### config.mk
export PLATFORM = ihp-sg13g2
export DESIGN_NAME = pwm_dac_stage_flat
export DESIGN_NICKNAME = d
export VERILOG_FILES = /design/src/rtl/pwm_dac_pkg.sv /design/src/rtl/pwm_dac_stage_if.sv /design/src/rtl/pwm_period_counter.sv /design/src/rtl/pwm_dac_stage.sv /design/src/flat_wrapper.sv
export SDC_FILE = /design/constraint.sdc
export NUM_CORES = 1
export LEC_CHECK = 0
export ABC_CLOCK_PERIOD_IN_PS = 1550
export BUFFER_PORTS_ARGS = -buffer_cell sg13g2_buf_2
export CAP_MARGIN = 30
export CORE_MARGIN = 22
export CORE_UTILIZATION = 45
export CTS_BUF_LIST = sg13g2_buf_16
export DETAILED_ROUTE_END_ITERATION = 6
export GPL_TIMING_DRIVEN = 1
export PLACE_DENSITY = 0.72
export SLEW_MARGIN = 20
export SYNTH_ARGS = -nofsm -noshare
export SYNTH_HDL_FRONTEND = slang
export SYNTH_SLANG_ARGS = --single-unit
### constraint.sdc
create_clock -name clk -period 1.55 [get_ports clk]
set_input_delay 0.155 -clock clk [delete_from_list [all_inputs] [get_ports clk]]
set_output_delay 0.155 -clock clk [all_outputs]
set_load 0.02 [all_outputs]
### src/rtl/pwm_dac_pkg.sv
// Shared definitions for the PWM DAC output stage.
//   SAMPLE_W   : sample and counter width
//   PERIOD_LEN : clocks per PWM period (counter runs 0..CNT_MAX)
//   state_e    : stage control states
package pwm_dac_pkg;

    localparam int SAMPLE_W   = 8;
    localparam int PERIOD_LEN = 255;
    localparam int CNT_MAX    = PERIOD_LEN - 1;

    typedef enum logic [1:0] {
        IDLE = 2'd0,
        RUN  = 2'd1,
        STOP = 2'd2
    } state_e;

endpackage

### src/rtl/pwm_dac_stage_if.sv
// Sample handshake between the waveform generator and the PWM DAC stage.
//   sample_in    : unsigned sample, 0 = 0 % duty, 255 = 100 % duty
//   sample_valid : sample_in is valid this cycle
//   sample_ready : stage can take a sample (accept on valid && ready)
//   amplitude    : 4-bit gain, present only when PWM_AMPLITUDE_EN is defined
// Modports: master = sample source, slave = PWM DAC stage.
interface pwm_dac_stage_if;
    import pwm_dac_pkg::*;

    logic [SAMPLE_W-1:0] sample_in;
    logic                sample_valid;
    logic                sample_ready;

`ifdef PWM_AMPLITUDE_EN
    logic [3:0]          amplitude;

    modport master (output sample_in, output sample_valid, output amplitude,
                    input  sample_ready);
    modport slave  (input  sample_in, input  sample_valid, input  amplitude,
                    output sample_ready);
`else
    modport master (output sample_in, output sample_valid,
                    input  sample_ready);
    modport slave  (input  sample_in, input  sample_valid,
                    output sample_ready);
`endif

endinterface

### src/rtl/pwm_period_counter.sv
// PWM period counter, 0..CNT_MAX with wrap back to 0.
//   clk, reset : clock and asynchronous active-high reset
//   clear      : force the counter to 0 at the next edge (wins over run)
//   run        : advance by one at the next edge; neither input = hold
//   cnt_next   : value the counter takes at the next edge
//   wrap       : counter currently at CNT_MAX (last cycle of a period)
module pwm_period_counter
    import pwm_dac_pkg::*;
(
    input  logic                clk,
    input  logic                reset,
    input  logic                clear,
    input  logic                run,
    output logic [SAMPLE_W-1:0] cnt_next,
    output logic                wrap
);

    localparam logic [SAMPLE_W-1:0] CNT_LAST = SAMPLE_W'(CNT_MAX);

    logic [SAMPLE_W-1:0] cnt_d;
    logic [SAMPLE_W-1:0] cnt_q;

    assign wrap     = (cnt_q == CNT_LAST);
    assign cnt_next = cnt_d;

    always_comb begin
        cnt_d = cnt_q;
        if (clear) begin
            cnt_d = '0;
        end else if (run) begin
            cnt_d = wrap ? '0 : cnt_q + SAMPLE_W'(1);
        end
    end

    always_ff @(posedge clk or posedge reset) begin
        if (reset) begin
            cnt_q <= '0;
        end else begin
            cnt_q <= cnt_d;
        end
    end

endmodule

### src/rtl/pwm_dac_stage.sv
// PWM DAC output stage. Buffers one sample ahead of the sample being
// rendered and renders each sample as the duty cycle of one 255-clock
// PWM period; pwm_out drives an external RC filter.
//   clk, reset   : clock and asynchronous active-high reset
//   enable       : run request, sampled every cycle
//   s_if         : sample handshake (slave side)
//   pwm_out      : registered PWM output
//   period_start : pulse in the first cycle of each rendered period
//   underrun     : pulse when a period starts with no new sample buffered
//   busy         : high while rendering (RUN or STOP)
// Optional feature macro: PWM_AMPLITUDE_EN adds a 4-bit amplitude scaler
// applied to samples as they are accepted.
module pwm_dac_stage
    import pwm_dac_pkg::*;
(
    input  logic            clk,
    input  logic            reset,
    input  logic            enable,
    pwm_dac_stage_if.slave  s_if,
    output logic            pwm_out,
    output logic            period_start,
    output logic            underrun,
    output logic            busy
);

    state_e              state_d, state_q;
    logic [SAMPLE_W-1:0] pending_d, pending_q;
    logic                pending_full_d, pending_full_q;
    logic [SAMPLE_W-1:0] active_d, active_q;
    logic                pwm_out_d, pwm_out_q;
    logic                period_start_d, period_start_q;
    logic                underrun_d, underrun_q;
    logic                busy_d, busy_q;

    logic                cnt_clear;
    logic                cnt_run;
    logic [SAMPLE_W-1:0] cnt_next;
    logic                cnt_wrap;
    logic                accept;
    logic                load;
    logic                wrap_load_ok;
    logic [SAMPLE_W-1:0] in_value;

`ifdef PWM_AMPLITUDE_EN
    // (sample * (amplitude + 1)) >> 4 in 12 bits; amplitude 15 is identity.
    function automatic logic [SAMPLE_W-1:0] scale_sample(
        input logic [SAMPLE_W-1:0] s,
        input logic [3:0]          amp
    );
        logic [11:0] prod;
        prod = 12'(s) * 12'({1'b0, amp} + 5'd1);
        return prod[11:4];
    endfunction

    assign in_value = scale_sample(s_if.sample_in, s_if.amplitude);
`else
    assign in_value = s_if.sample_in;
`endif

    // Ready comes from the flag flop only, never from sample_valid.
    assign s_if.sample_ready = ~pending_full_q;
    assign accept            = s_if.sample_valid & ~pending_full_q;

    pwm_period_counter u_counter (
        .clk      (clk),
        .reset    (reset),
        .clear    (cnt_clear),
        .run      (cnt_run),
        .cnt_next (cnt_next),
        .wrap     (cnt_wrap)
    );

    // Control: state transitions, counter commands and wrap-time load.
    always_comb begin
        state_d      = state_q;
        cnt_clear    = 1'b0;
        cnt_run      = 1'b0;
        load         = 1'b0;
        underrun_d   = 1'b0;
        // A STOP with enable back behaves as RUN, including the wrap load.
        wrap_load_ok = (state_q == RUN) || ((state_q == STOP) && enable);

        unique case (state_q)
            IDLE: begin
                cnt_clear = 1'b1;
                if (enable && pending_full_q) begin
                    load    = 1'b1;
                    state_d = RUN;
                end
            end
            RUN: begin
                cnt_run = 1'b1;
                if (!enable) begin
                    state_d = STOP;
                end
            end
            STOP: begin
                cnt_run = 1'b1;
                if (enable) begin
                    state_d = RUN;
                end else if (cnt_wrap) begin
                    state_d = IDLE;
                end
            end
            default: begin
                state_d = IDLE;
            end
        endcase

        // Load decision uses the pre-edge flag, so a sample accepted in the
        // wrap cycle itself still counts as an underrun.
        if (wrap_load_ok && cnt_wrap) begin
            if (pending_full_q) begin
                load = 1'b1;
            end else begin
                underrun_d = 1'b1;
            end
        end
    end

    // Buffer and active duty; accept and load are mutually exclusive since
    // accept needs the buffer empty and load needs it full.
    always_comb begin
        pending_d      = accept ? in_value : pending_q;
        pending_full_d = accept | (pending_full_q & ~load);
        active_d       = load ? pending_q : active_q;
    end

    // Outputs are computed from next-state values so the registered
    // outputs line up with the counter value of the same cycle.
    always_comb begin
        busy_d         = (state_d != IDLE);
        pwm_out_d      = busy_d && (cnt_next < active_d);
        period_start_d = busy_d && (cnt_next == '0)
                         && ((state_q == IDLE) || cnt_wrap);
    end

    always_ff @(posedge clk or posedge reset) begin
        if (reset) begin
            state_q        <= IDLE;
            pending_q      <= '0;
            pending_full_q <= 1'b0;
            active_q       <= '0;
            pwm_out_q      <= 1'b0;
            period_start_q <= 1'b0;
            underrun_q     <= 1'b0;
            busy_q         <= 1'b0;
        end else begin
            state_q        <= state_d;
            pending_q      <= pending_d;
            pending_full_q <= pending_full_d;
            active_q       <= active_d;
            pwm_out_q      <= pwm_out_d;
            period_start_q <= period_start_d;
            underrun_q     <= underrun_d;
            busy_q         <= busy_d;
        end
    end

    assign pwm_out      = pwm_out_q;
    assign period_start = period_start_q;
    assign underrun     = underrun_q;
    assign busy         = busy_q;

endmodule

### src/flat_wrapper.sv
// flat-port wrapper written by rule: the top's interface ports become plain ports
module pwm_dac_stage_flat import pwm_dac_pkg::*;
  (clk, reset, enable, pwm_out, period_start, underrun, busy, s_if_sample_in, s_if_sample_valid, s_if_sample_ready);
  pwm_dac_stage_if s_if_i ();
  input  logic clk;
  input  logic reset;
  input  logic enable;
  output logic pwm_out;
  output logic period_start;
  output logic underrun;
  output logic busy;
  input wire logic [$bits(s_if_i.sample_in)-1:0] s_if_sample_in;
  input wire logic [$bits(s_if_i.sample_valid)-1:0] s_if_sample_valid;
  output wire logic [$bits(s_if_i.sample_ready)-1:0] s_if_sample_ready;
  assign s_if_i.sample_in = s_if_sample_in;
  assign s_if_i.sample_valid = s_if_sample_valid;
  assign s_if_sample_ready = s_if_i.sample_ready;
  pwm_dac_stage u_core (.clk(clk), .reset(reset), .enable(enable), .s_if(s_if_i), .pwm_out(pwm_out), .period_start(period_start), .underrun(underrun), .busy(busy));
endmodule
After elaboration in Yosys (flattened, before gate mapping)
Index checks and enable logic that the tools add are counted.
{"block": "word_totals", "register_bits": 31, "input_bits": 12, "output_inout_bits": 5}
{"block": "op_classes", "n_addsub": 1, "magnitude_cmp": 1, "n_eq_ne": 3, "muxes": 17, "bitwise": 5, "reduce_logical": 12}
{"cell": "8-bit 2-to-1 mux", "count": 4}
{"cell": "8-bit by 1-bit adder with 8-bit output, second input constant", "count": 1}
{"cell": "8-bit == test, second input constant", "count": 1}
{"cell": "8-bit zero test", "count": 1}
{"cell": "8-bit < comparator", "count": 1}
{"cell": "1-bit 2-to-1 mux", "count": 8}
{"cell": "2-bit 2-to-1 mux", "count": 4}
{"cell": "1-bit logical AND", "count": 6}
{"cell": "2-bit case mux with 3 select lines", "count": 1}
{"cell": "1-bit bitwise AND", "count": 2}
{"cell": "2-bit by 1-bit == test with 1-bit output, second input constant", "count": 1}
{"cell": "2-bit == test, second input constant", "count": 1}
{"cell": "2-bit zero test", "count": 1}
{"cell": "1-bit logical OR", "count": 2}
{"cell": "1-bit NOT", "count": 2}
{"cell": "2-bit nonzero test", "count": 1}
{"cell": "2-bit OR reduction", "count": 1}
{"cell": "1-bit OR", "count": 1}

Longest topological paths before layout
Gate-level depths: netlist (run 1).
{"block": "logic_depth", "depth_word": 8, "ltp_mapped": 11, "mapped_depth_nobuf": 9}

Cells and area by module
Synthesis (run 1) repeated with hierarchy kept, for this count alone.
{"block": "unflattened", "cells_unflattened": 178, "area_unflattened_um2": 2999.1}
{"module": "pwm_dac_stage", "n_inst": 1, "cells_each": 118, "area_each_um2": 2117.3, "seq_area_each_um2": 1126.7}
{"module": "pwm_period_counter", "n_inst": 1, "cells_each": 60, "area_each_um2": 881.8, "seq_area_each_um2": 391.9}

Least setup slack after synthesis (run 1)
No wires, ideal clock.
{"block": "synth_timing", "kind": "flip-flop to flip-flop", "from": "reg u_core.u_counter.cnt_q[6]", "to": "reg u_core.pwm_out_q, in the netlist u_core.pwm_out", "setup_time_ns": 0.117, "arrival_time_ns": 1.356, "required_time_ns": 1.433, "slack_ns": 0.077, "path_stages_with_launch": 11, "path_buffers": 2, "period_less_slack_ns": 1.473, "path_cell_list": "dfrbpq_1 > nand4_1 > or3_1 > buf_4 > a21o_1 > buf_4 > a221oi_1 > nand4_1 > nand4_1 > o21ai_1 > and3_1"}
{"block": "synth_via", "elab_chain_len": 6}
{"item": "from (decl)", "line_no": "pwm_period_counter.sv:21", "rtl": "logic [SAMPLE_W-1:0] cnt_q;"}
{"item": "from (signal assigned)", "line_no": "pwm_period_counter.sv:39", "rtl": "cnt_q <= cnt_d;"}
{"item": "8-bit by 1-bit adder with 8-bit output / 8-bit == test (equally long branches)", "line_no": "pwm_period_counter.sv:31, pwm_period_counter.sv:23"}
{"item": "8-bit 2-to-1 mux, or another cell as far along", "line_no": "pwm_period_counter.sv:31", "rtl": "cnt_d = wrap ? '0 : cnt_q + SAMPLE_W'(1);"}
{"item": "8-bit 2-to-1 mux, or another cell as far along", "line_no": "pwm_period_counter.sv:30", "rtl": "end else if (run) begin"}
{"item": "8-bit 2-to-1 mux, or another cell as far along", "line_no": "pwm_period_counter.sv:28", "rtl": "if (clear) begin"}
{"item": "8-bit < comparator / 2-bit nonzero test (equally long branches)", "line_no": "pwm_dac_stage.sv:133, pwm_dac_stage.sv:132"}
{"item": "1-bit logical AND (*)", "line_no": "pwm_dac_stage.sv:133", "rtl": "pwm_out_d = busy_d && (cnt_next < active_d);"}
{"item": "net u_core.pwm_out_d", "line_no": "pwm_dac_stage.sv:30", "rtl": "logic pwm_out_d, pwm_out_q;"}
{"item": "to (signal assigned)", "line_no": "pwm_dac_stage.sv:153", "rtl": "pwm_out_q <= pwm_out_d;"}
{"item": "to (decl)", "line_no": "pwm_dac_stage.sv:30"}
Mark *: on every way through the listed nets, which the timed path passes. The rest lies on a longest branch.
A chain may end at the register's enable or synchronous reset.

Final worst setup path (run 1)
{"block": "layout_timing", "from": "reg u_core.u_counter.cnt_q[4]", "to": "reg u_core.pwm_out_q, in the netlist u_core.pwm_out"}
{"block": "layout_via", "elab_chain_len": 6}
{"item": "8-bit == test", "line_no": "pwm_period_counter.sv:23", "rtl": "assign wrap = (cnt_q == CNT_LAST);"}
{"item": "8-bit 2-to-1 mux", "line_no": "pwm_period_counter.sv:31"}
{"item": "8-bit 2-to-1 mux", "line_no": "pwm_period_counter.sv:30"}
{"item": "8-bit 2-to-1 mux", "line_no": "pwm_period_counter.sv:28"}
{"item": "net u_core.cnt_next[3]", "line_no": "pwm_dac_stage.sv:37", "rtl": "logic [SAMPLE_W-1:0] cnt_next;"}
{"item": "8-bit < comparator", "line_no": "pwm_dac_stage.sv:133"}
{"item": "1-bit logical AND", "line_no": "pwm_dac_stage.sv:133"}
{"item": "net u_core.pwm_out_d", "line_no": "pwm_dac_stage.sv:30"}
The timed path passes the listed nets, and every way through them passes these cells.

==> metrics.txt, run 1 <==
outcome finished clean; max_cap viols 0; final slew viol count 0; Critical Path Fanout Max 4; HPWL Detailed 4000 microns; detailed-router iteration count before antenna repair 4; Syn Area/Cell 17.2 sq um; IO Port Bufs 16; area leader, netlist dfrbpq_1; Clock H-tree levels 3; min Tclk post-route 1500 ps; fin util 57.4%; vias per inst 6.58; Clock Latency Late Sink 160 ps; I/O pins 17; Die Wd 125 microns; Tapcells 0; Hold Vio Cnt, Final 0; Syn-to-layout area delta 24.9%; CTS tree done; Synth Register Bits 31; Detail Route Antenna Nets 0; row count 21; initial antenna violation count 0; largest net degree at the start of global routing 9; Tightest Hold Check Type primary input to flop; die area 15500 sq um; DR WL/cell 25.3 microns; CTS buffer count 9; clk buf depth 2; Max Freq 0.667 GHz; vias in the first global route 1364; CTS Hold Bufs 0; # diodes 0; period utilization 96.7%; Clock Skew 3.83 ps; Overflow after GRT 0; CP startpoint kind flop; Netlist Area Pre-Place 2920 sq um; DIE HEIGHT 125 microns; detailed-route via count 1414; fraction of layout cells with a size suffix above 1 21.4%; PD cells 871 nW/um^2; endpoints failing setup 0; initial drt markers 100; gr usage total 5.21%; Synthesized Nets 182; Synth warnings 1; Slew @ Worst Pin 421 ps; Residual DRC 0; final setup margin 50.6 ps; Final Wtd Congestion 0.494; normalized max-slew margin 83.2%; CP arrival 1540 ps; post-synthesis sequential area ratio 51.9%; ranking of synthesized cells by area dfrbpq_1, mux2_1, nand3_1, nand2_1, a21oi_1; core footprint 6360 sq um; NumNets Final 228; Root Buffer Master buf_16; Max rail drop VDD 5710 uV; data required time of the worst path 1590 ps; max-fanout violation count 0; top-area cell type share of the netlist area 51.9%; critical path class flop to flop; synth unique cells 28; CTS clk-pin slew, worst paths 20 ps; Leak 196 nW; initial core utilization 46.0%; Fill cells 334; Total Wirelength 5450 microns; Synth Instances 170; first-pass GRT wire length 8760 microns; clk sinks 31; CP Capture Type flop; pre-CTS WS -43.2 ps
[synth_stat cells]
library cell  number
dfrbpq_1          31
nand2_1           15
nand3_1           13
a21oi_1           12
o21ai_1           12
inv_1             11
mux2_1             9
a21o_1             5
and2_1             5
nand4_1            5
nor2_1             5
buf_1              4
nor2b_1            4
nor3_1             4
xor2_1             4
a221oi_1           3
a22oi_1            3
and3_1             3
buf_4              3
nand2b_1           3
nand3b_1           3
or2_1              3
or3_1              3
buf_2              2
nor4_1             2
a21oi_2            1
nor4_2             1
xnor2_1            1
[registers in the layout, summed over array words and instances, names as in the netlist]
signal                  cells
u_core.u_counter.cnt_q      8
u_core.period_start         1
u_core.underrun             1
u_core.pending_q            8
u_core.active_q             8
u_core.state_q              2
u_core.pwm_out              1
u_core.pending_full_q       1
u_core.busy                 1
[worst paths after layout]
check / from / end / slack, ps / cells past startpoint
max: u_core.u_counter.cnt_q[4] / u_core.pwm_out / 50 / 10
min: enable / u_core.state_q[1] / 140 / 2
max reg2reg: u_core.u_counter.cnt_q[4] / u_core.pwm_out / 50 / 10
min reg2reg: u_core.pending_q[5] / u_core.active_q[5] / 310 / 2
max in group asynchronous: reset / u_core.u_counter.cnt_q[6] / 770 / 4
min in group asynchronous: reset / u_core.active_q[3] / 340 / 2
[logic make-up after synthesis]
kind of cell / after synthesis / synth area share (%)
xor gates and xnor gates: 5 / 2.48
DFF: 31 / 51.9
buffers and inverters: 20 / 5.15
AOI/OAI and AO/OA: 36 / 12.7
and+or+nand+nor: 69 / 22.1
muxes: 9 / 5.58
[critical path, cell delays in order (launching register included)]
cell,delay [ps]
dfrbpq_1,180
nand4_1,130
buf_2,120
buf_1,90
a21o_1,130
a21o_1,130
a21o_1,170
nand3_1,70
nand4_1,120
o21ai_1,130
and3_1,130
[power breakdown]
part           total (mW)  switching, mW  internal, mW
clock                1.13          0.284         0.842
sequential           1.53          0.104          1.43
combinational       0.525          0.274         0.250
[final cells by class]
| type | instances | area, sq um | share of cell area, % |
|---|---|---|---|
| Sequential cell | 31 | 1530 | 41.8 |
| Multi-Input combinational cell | 119 | 1290 | 35.3 |
| Clock inverter | 1 | 5.44 | 0.149 |
| Inverter | 11 | 59.9 | 1.64 |
| Timing Repair Buffer | 44 | 361 | 9.89 |
| Clock buffer | 9 | 408 | 11.2 |
[per-stage QoR]
step | instance area (sq um) | power [mW] | TNS, ps | cells | hold slack, ps
CTS | 3580 | 3.16 | 0 | 212 | 133
global route | 3650 | 3.32 | -14.0 | 215 | 141
detailed placement | 3140 | 2.02 | -43.2 | 198 | 302
floorplan | 2920 | 1.87 | 0 | 170 | 214
finish | 3650 | 3.18 | 0 | 215 | 141
global placement | 3140 | 2.00 | 0 | 198 | 291
[metal layers]
layer   track usage, %  vias to the layer above  wire length (microns)
Metal1               -                      711                      -
Metal2            13.7                      647                   2860
Metal3            7.83                       56                   2310
Metal4               0                        0                    278
Metal5               0                        -                      0
[what timing repair did]
action,CTS,global route
endpoints found under the setup margin,1,1
pin swaps,2,15
gates resized for setup,1,14
setup buffers,4,4
[layout by cell type, fill, tap and decap left out]
cell type	synthesis	final
a22oi_1	3	3
buf_16	0	9
dfrbpq_2	0	5
nor4_2	1	2
nand4_1	5	5
a21oi_2	1	2
and3_1	3	3
a221oi_1	3	3
nor2b_1	4	4
and2_1	5	4
a21oi_1	12	11
or3_1	3	3
xor2_1	4	4
nand3b_1	3	3
nor2_1	5	5
xnor2_1	1	1
inv_1	11	12
nor4_1	2	1
dfrbpq_1	31	26
a21o_1	5	5
buf_2	2	23
or2_1	3	3
mux2_1	9	9
nand2_2	0	3
nor3_1	4	4
nand2b_1	3	2
buf_1	4	21
nand2b_2	0	1
o21ai_1	12	12
and2_2	0	1
nand2_1	15	12
nand3_1	13	13
No activity file was read; power rests on OpenSTA's default activity.
==> run 2, diff against run 1 <==
RECOVER_POWER = 50   (was unset)
==> metrics.txt, run 2 (synthesis gave the netlist of run 1 again) <==
CTS tree done; fin util 57.3%; Tot Pwr 3.18 mW; DR WL/cell 25.3 microns; CTS Hold Bufs 0; I/O pins 17; CTS buffer count 9; outcome finished clean; Slew @ Worst Pin 421 ps; Root Buffer Master buf_16; normalized max-slew margin 83.2%; initial drt markers 103; gr usage total 5.21%; pre-CTS WS -43.2 ps; Tightest Hold Check Type primary input to flop; Residual DRC 0; critical path class flop to flop; Clock Power Share 35.5%; DIE HEIGHT 125 microns; Critical Path Fanout Max 4; detailed-route via count 1394; CP Capture Type flop; Total Wirelength 5440 microns; crit path to u_core.pwm_out; data required time of the worst path 1590 ps; NumNets Final 228; final slew viol count 0; vias in the first global route 1364; endpoints failing setup 0; CP arrival 1540 ps; clk buf depth 2; Detail Route Antenna Nets 0; Leak 196 nW; Clock Skew 3.78 ps; Tapcells 0; setup TNS 0 ps; fraction of layout cells with a size suffix above 1 19.5%; first-pass GRT wire length 8760 microns; min Tclk post-route 1500 ps; CP Launch Point u_core.u_counter.cnt_q[4]; most frequent cells in the layout dfrbpq_1, buf_1, buf_2; Max Freq 0.667 GHz; Die Wd 125 microns; FF-to-FF End u_core.pwm_out; CP startpoint kind flop; core footprint 6360 sq um; Comb pwr share 16.4%; Sw Ratio 20.8%; path depth of the worst reg2reg path 10; die area 15500 sq um; max_cap viols 0; Psw 0.661 mW; Hold Vio Cnt, Final 0; setup slack, reg-to-reg 50 ps; Final Wtd Congestion 0.494; most common cell after layout, fill and taps aside dfrbpq_1; Clock H-tree levels 3; Clock Latency Late Sink 160 ps; Int Pwr 2.52 mW; # diodes 0; period utilization 96.8%; PD cells 872 nW/um^2; vias per inst 6.48; IO Port Bufs 16; detailed-router iteration count before antenna repair 4; CTS clk-pin slew, worst paths 20 ps; clk sinks 31; largest net degree at the start of global routing 9; HPWL Detailed 4000 microns; initial antenna violation count 0; max-fanout violation count 0; Fill cells 336; Max rail drop VDD 5710 uV; Seq pwr share 48.2%; initial core utilization 46.0%; Top Registers u_core.active_q x8, u_core.pending_q x8, u_core.u_counter.cnt_q x8; final setup margin 49.8 ps; Overflow after GRT 0; row count 21; Syn-to-layout area delta 24.6%; worst r2r src u_core.u_counter.cnt_q[4]
[run 2: changes by cell type in the layout (fill, tap and decap cells not counted)]
cell	delta
buf_1	+4
buf_2	-4
[run 2: worst min path at each step]
stage	from	end	cells after the start
5_1_grt	enable	u_core.state_q[1]	2
2_1_floorplan	enable	u_core.state_q[1]	1
3_3_place_gp	enable	u_core.state_q[1]	2
4_1_cts	enable	u_core.state_q[1]	2
3_5_place_dp	enable	u_core.state_q[1]	2
6_report	enable	u_core.state_q[1]	2
[run 2: final cells by class]
class	count	area, sq um	share of cell area [%]
timing repair buffer	44	354	9.71
multi-input combinational	119	1290	35.4
clock buffer	9	408	11.2
inverter	11	59.9	1.64
clock inverter	1	5.44	0.149
sequential	31	1530	41.9
[run 2: power groups by stage]
stage	registers [mW]	clock network (mW)	logic [mW]
4_1_cts	1.53	1.14	0.487
3_3_place_gp	1.53	0	0.471
3_5_place_dp	1.53	0	0.484
5_1_grt	1.55	1.19	0.572
2_1_floorplan	1.50	0	0.369
6_report	1.53	1.13	0.521
[run 2: metal layers]
| metal | share of wire, % | routed length [microns] | vias to the layer above | global-route usage (%) |
|---|---|---|---|---|
| Metal5 | 0 | 0 | - | 0 |
| Metal4 | 4.5 | 247 | 0 | 0 |
| Metal3 | 42 | 2290 | 51 | 7.83 |
| Metal2 | 53 | 2900 | 632 | 13.7 |
| Metal1 | - | - | 711 | - |
[run 2: timing repair]
item,in CTS,in global routing
pin swaps,2,15
setup endpoints to repair,1,1
setup buffers,4,4
resized for setup,1,14
[run 2: per-stage QoR]
stage / instances / area [sq um] / hold WS, ps
floorplan: 170 / 2920 / 214
global placement: 198 / 3140 / 291
detailed placement: 198 / 3140 / 302
CTS: 212 / 3580 / 133
global route: 215 / 3650 / 141
finish: 215 / 3650 / 142
[run 2: worst max-delay path, cell delays in order (launching register included)]
cell and delay, ps:
dfrbpq_1 180, nand4_1 130, buf_2 120, buf_1 90, a21o_1 130, a21o_1 130, a21o_1 170, nand3_1 70
nand4_1 120, o21ai_1 130, and3_1 130
==> run 3, diff against run 2 <==
ABC_CLOCK_PERIOD_IN_PS = 1650   (was 1550)
PLACE_DENSITY = 0.62   (was 0.72)
clock period = 1.65 ns   (was 1.55 ns; I/O delays follow)
==> metrics.txt, run 3 (synthesis gave the netlist of run 1 again) <==
outcome finished clean; Max Freq 0.647 GHz; # diodes 0; CP startpoint kind flop; IO Port Bufs 16; most frequent cells in the layout dfrbpq_1, buf_1, nand2_1, buf_2, nand3_1; PD cells 837 nW/um^2; Residual DRC 0; Slew @ Worst Pin 446 ps; Root Buffer Master buf_16; CTS clk-pin slew, worst paths 20 ps; pre-CTS WS 76.7 ps; normalized max-slew margin 82.2%; endpoints failing setup 0; detailed-router iteration count before antenna repair 4; CTS Hold Bufs 0; path depth of the worst reg2reg path 8; CP peak stage delay 240 ps; final setup margin 105 ps; Clock Latency Late Sink 160 ps; initial core utilization 46.0%; Top Registers u_core.active_q x8, u_core.pending_q x8, u_core.u_counter.cnt_q x8; clk sinks 31; Tightest Hold Check Type primary input to flop; Clock H-tree levels 3; period utilization 93.7%; CP arrival 1590 ps; Syn-to-layout area delta 20.1%; Critical Path Fanout Max 7; initial drt markers 77; row count 21; min Tclk post-route 1550 ps; Overflow after GRT 0; Tapcells 0; largest net degree at the start of global routing 9; CTS tree done; Final Wtd Congestion 0.491; I/O pins 17; CP Capture Type flop; HPWL Detailed 4020 microns; Die Wd 125 microns; first-pass GRT wire length 8450 microns; vias in the first global route 1352; gr usage total 5.03%; DR WL/cell 25.2 microns; initial antenna violation count 0; CP max-delay cell or3_1; detailed-route via count 1317; NumNets Final 216; Max rail drop VDD 9460 uV; clk buf depth 2; core footprint 6360 sq um; Hold Vio Cnt, Final 0; crit-path cells nand4_1 > or3_1 > a21o_1 > a221oi_1 > nand4_1 > nand4_1 > o21ai_1 > and3_1; setup TNS 0 ps; max-fanout violation count 0; Metal4 routed WL 214 microns; Detail Route Antenna Nets 0; cell family with most CP delay simple AND/OR/NAND/NOR gates; Fill cells 353; Tot Pwr 2.94 mW; vias per inst 6.49; Min-Delay Path Depth 2; final slew viol count 0; critical path depth in cells 8; Crit path buffers/inverters 0; data required time of the worst path 1700 ps; Clock Skew 4.83 ps; DIE HEIGHT 125 microns; Total Wirelength 5110 microns; CTS buffer count 9; Crit path top cell by count nand4_1; Leak 199 nW; critical path class flop to flop; fraction of layout cells with a size suffix above 1 13.8%; max_cap viols 0; most common cell after layout, fill and taps aside dfrbpq_1; Metal2 wire length 2630 microns; RSZ-0062 raised after global routing false; WL Metal3 2260 microns; die area 15500 sq um
## run 3: cell types whose count changed in the layout (fill, tap and decap cells not counted), moves of 2 or more
| cell | previous run | this run |
|---|---|---|
| buf_1 | 25 | 18 |
| buf_2 | 19 | 14 |
| dfrbpq_1 | 26 | 31 |
| dfrbpq_2 | 5 | 0 |
| nand2_1 | 12 | 14 |
| nand2_2 | 3 | 1 |
## run 3: routing by layer
layer / up-vias / share of wire (%) / GRT usage, %
Metal1: 689 / - / -
Metal5: - / 0 / 0
Metal2: 588 / 52 / 12.9
Metal3: 40 / 44 / 7.87
Metal4: 0 / 4.2 / 0
## run 3: path summary, 6_finish.rpt
kind,start,slack (ps),endpoint
min in group asynchronous,reset,300,u_core.pending_full_q
max,u_core.u_counter.cnt_q[4],100,u_core.pwm_out
min reg2reg,u_core.active_q[4],320,u_core.active_q[4]
min,enable,140,u_core.state_q[1]
max in group asynchronous,reset,1060,u_core.pending_q[5]
max reg2reg,u_core.u_counter.cnt_q[4],100,u_core.pwm_out
## run 3: layout make-up
type	count	area (sq um)	area share, %
Timing Repair Buffer	32	258	7.33
Clock buffer	9	408	11.6
Inverter	11	59.9	1.70
Sequential cell	31	1520	43.2
Clock inverter	1	5.44	0.155
Multi-Input combinational cell	119	1260	36.0
## run 3: power by group
part           switching [mW]  total (mW)  internal (mW)
sequential             0.0986        1.44           1.34
clock                   0.266        1.06          0.791
combinational           0.237       0.447          0.210
## run 3: through the flow
step	utilization, %	instance area, sq um	cells	hold slack, ps
final	55.2	3510	203	141
after global routing	55.2	3510	203	131
after CTS	54.7	3480	199	133
after detailed placement	48.2	3070	189	304
after global placement	48.2	3070	189	302
after floorplan	-	2920	170	224
## run 3: what timing repair did
action,4_1_cts,5_1_grt
setup endpoints to repair,0,1
setup buffers,0,4
resized for setup,0,4
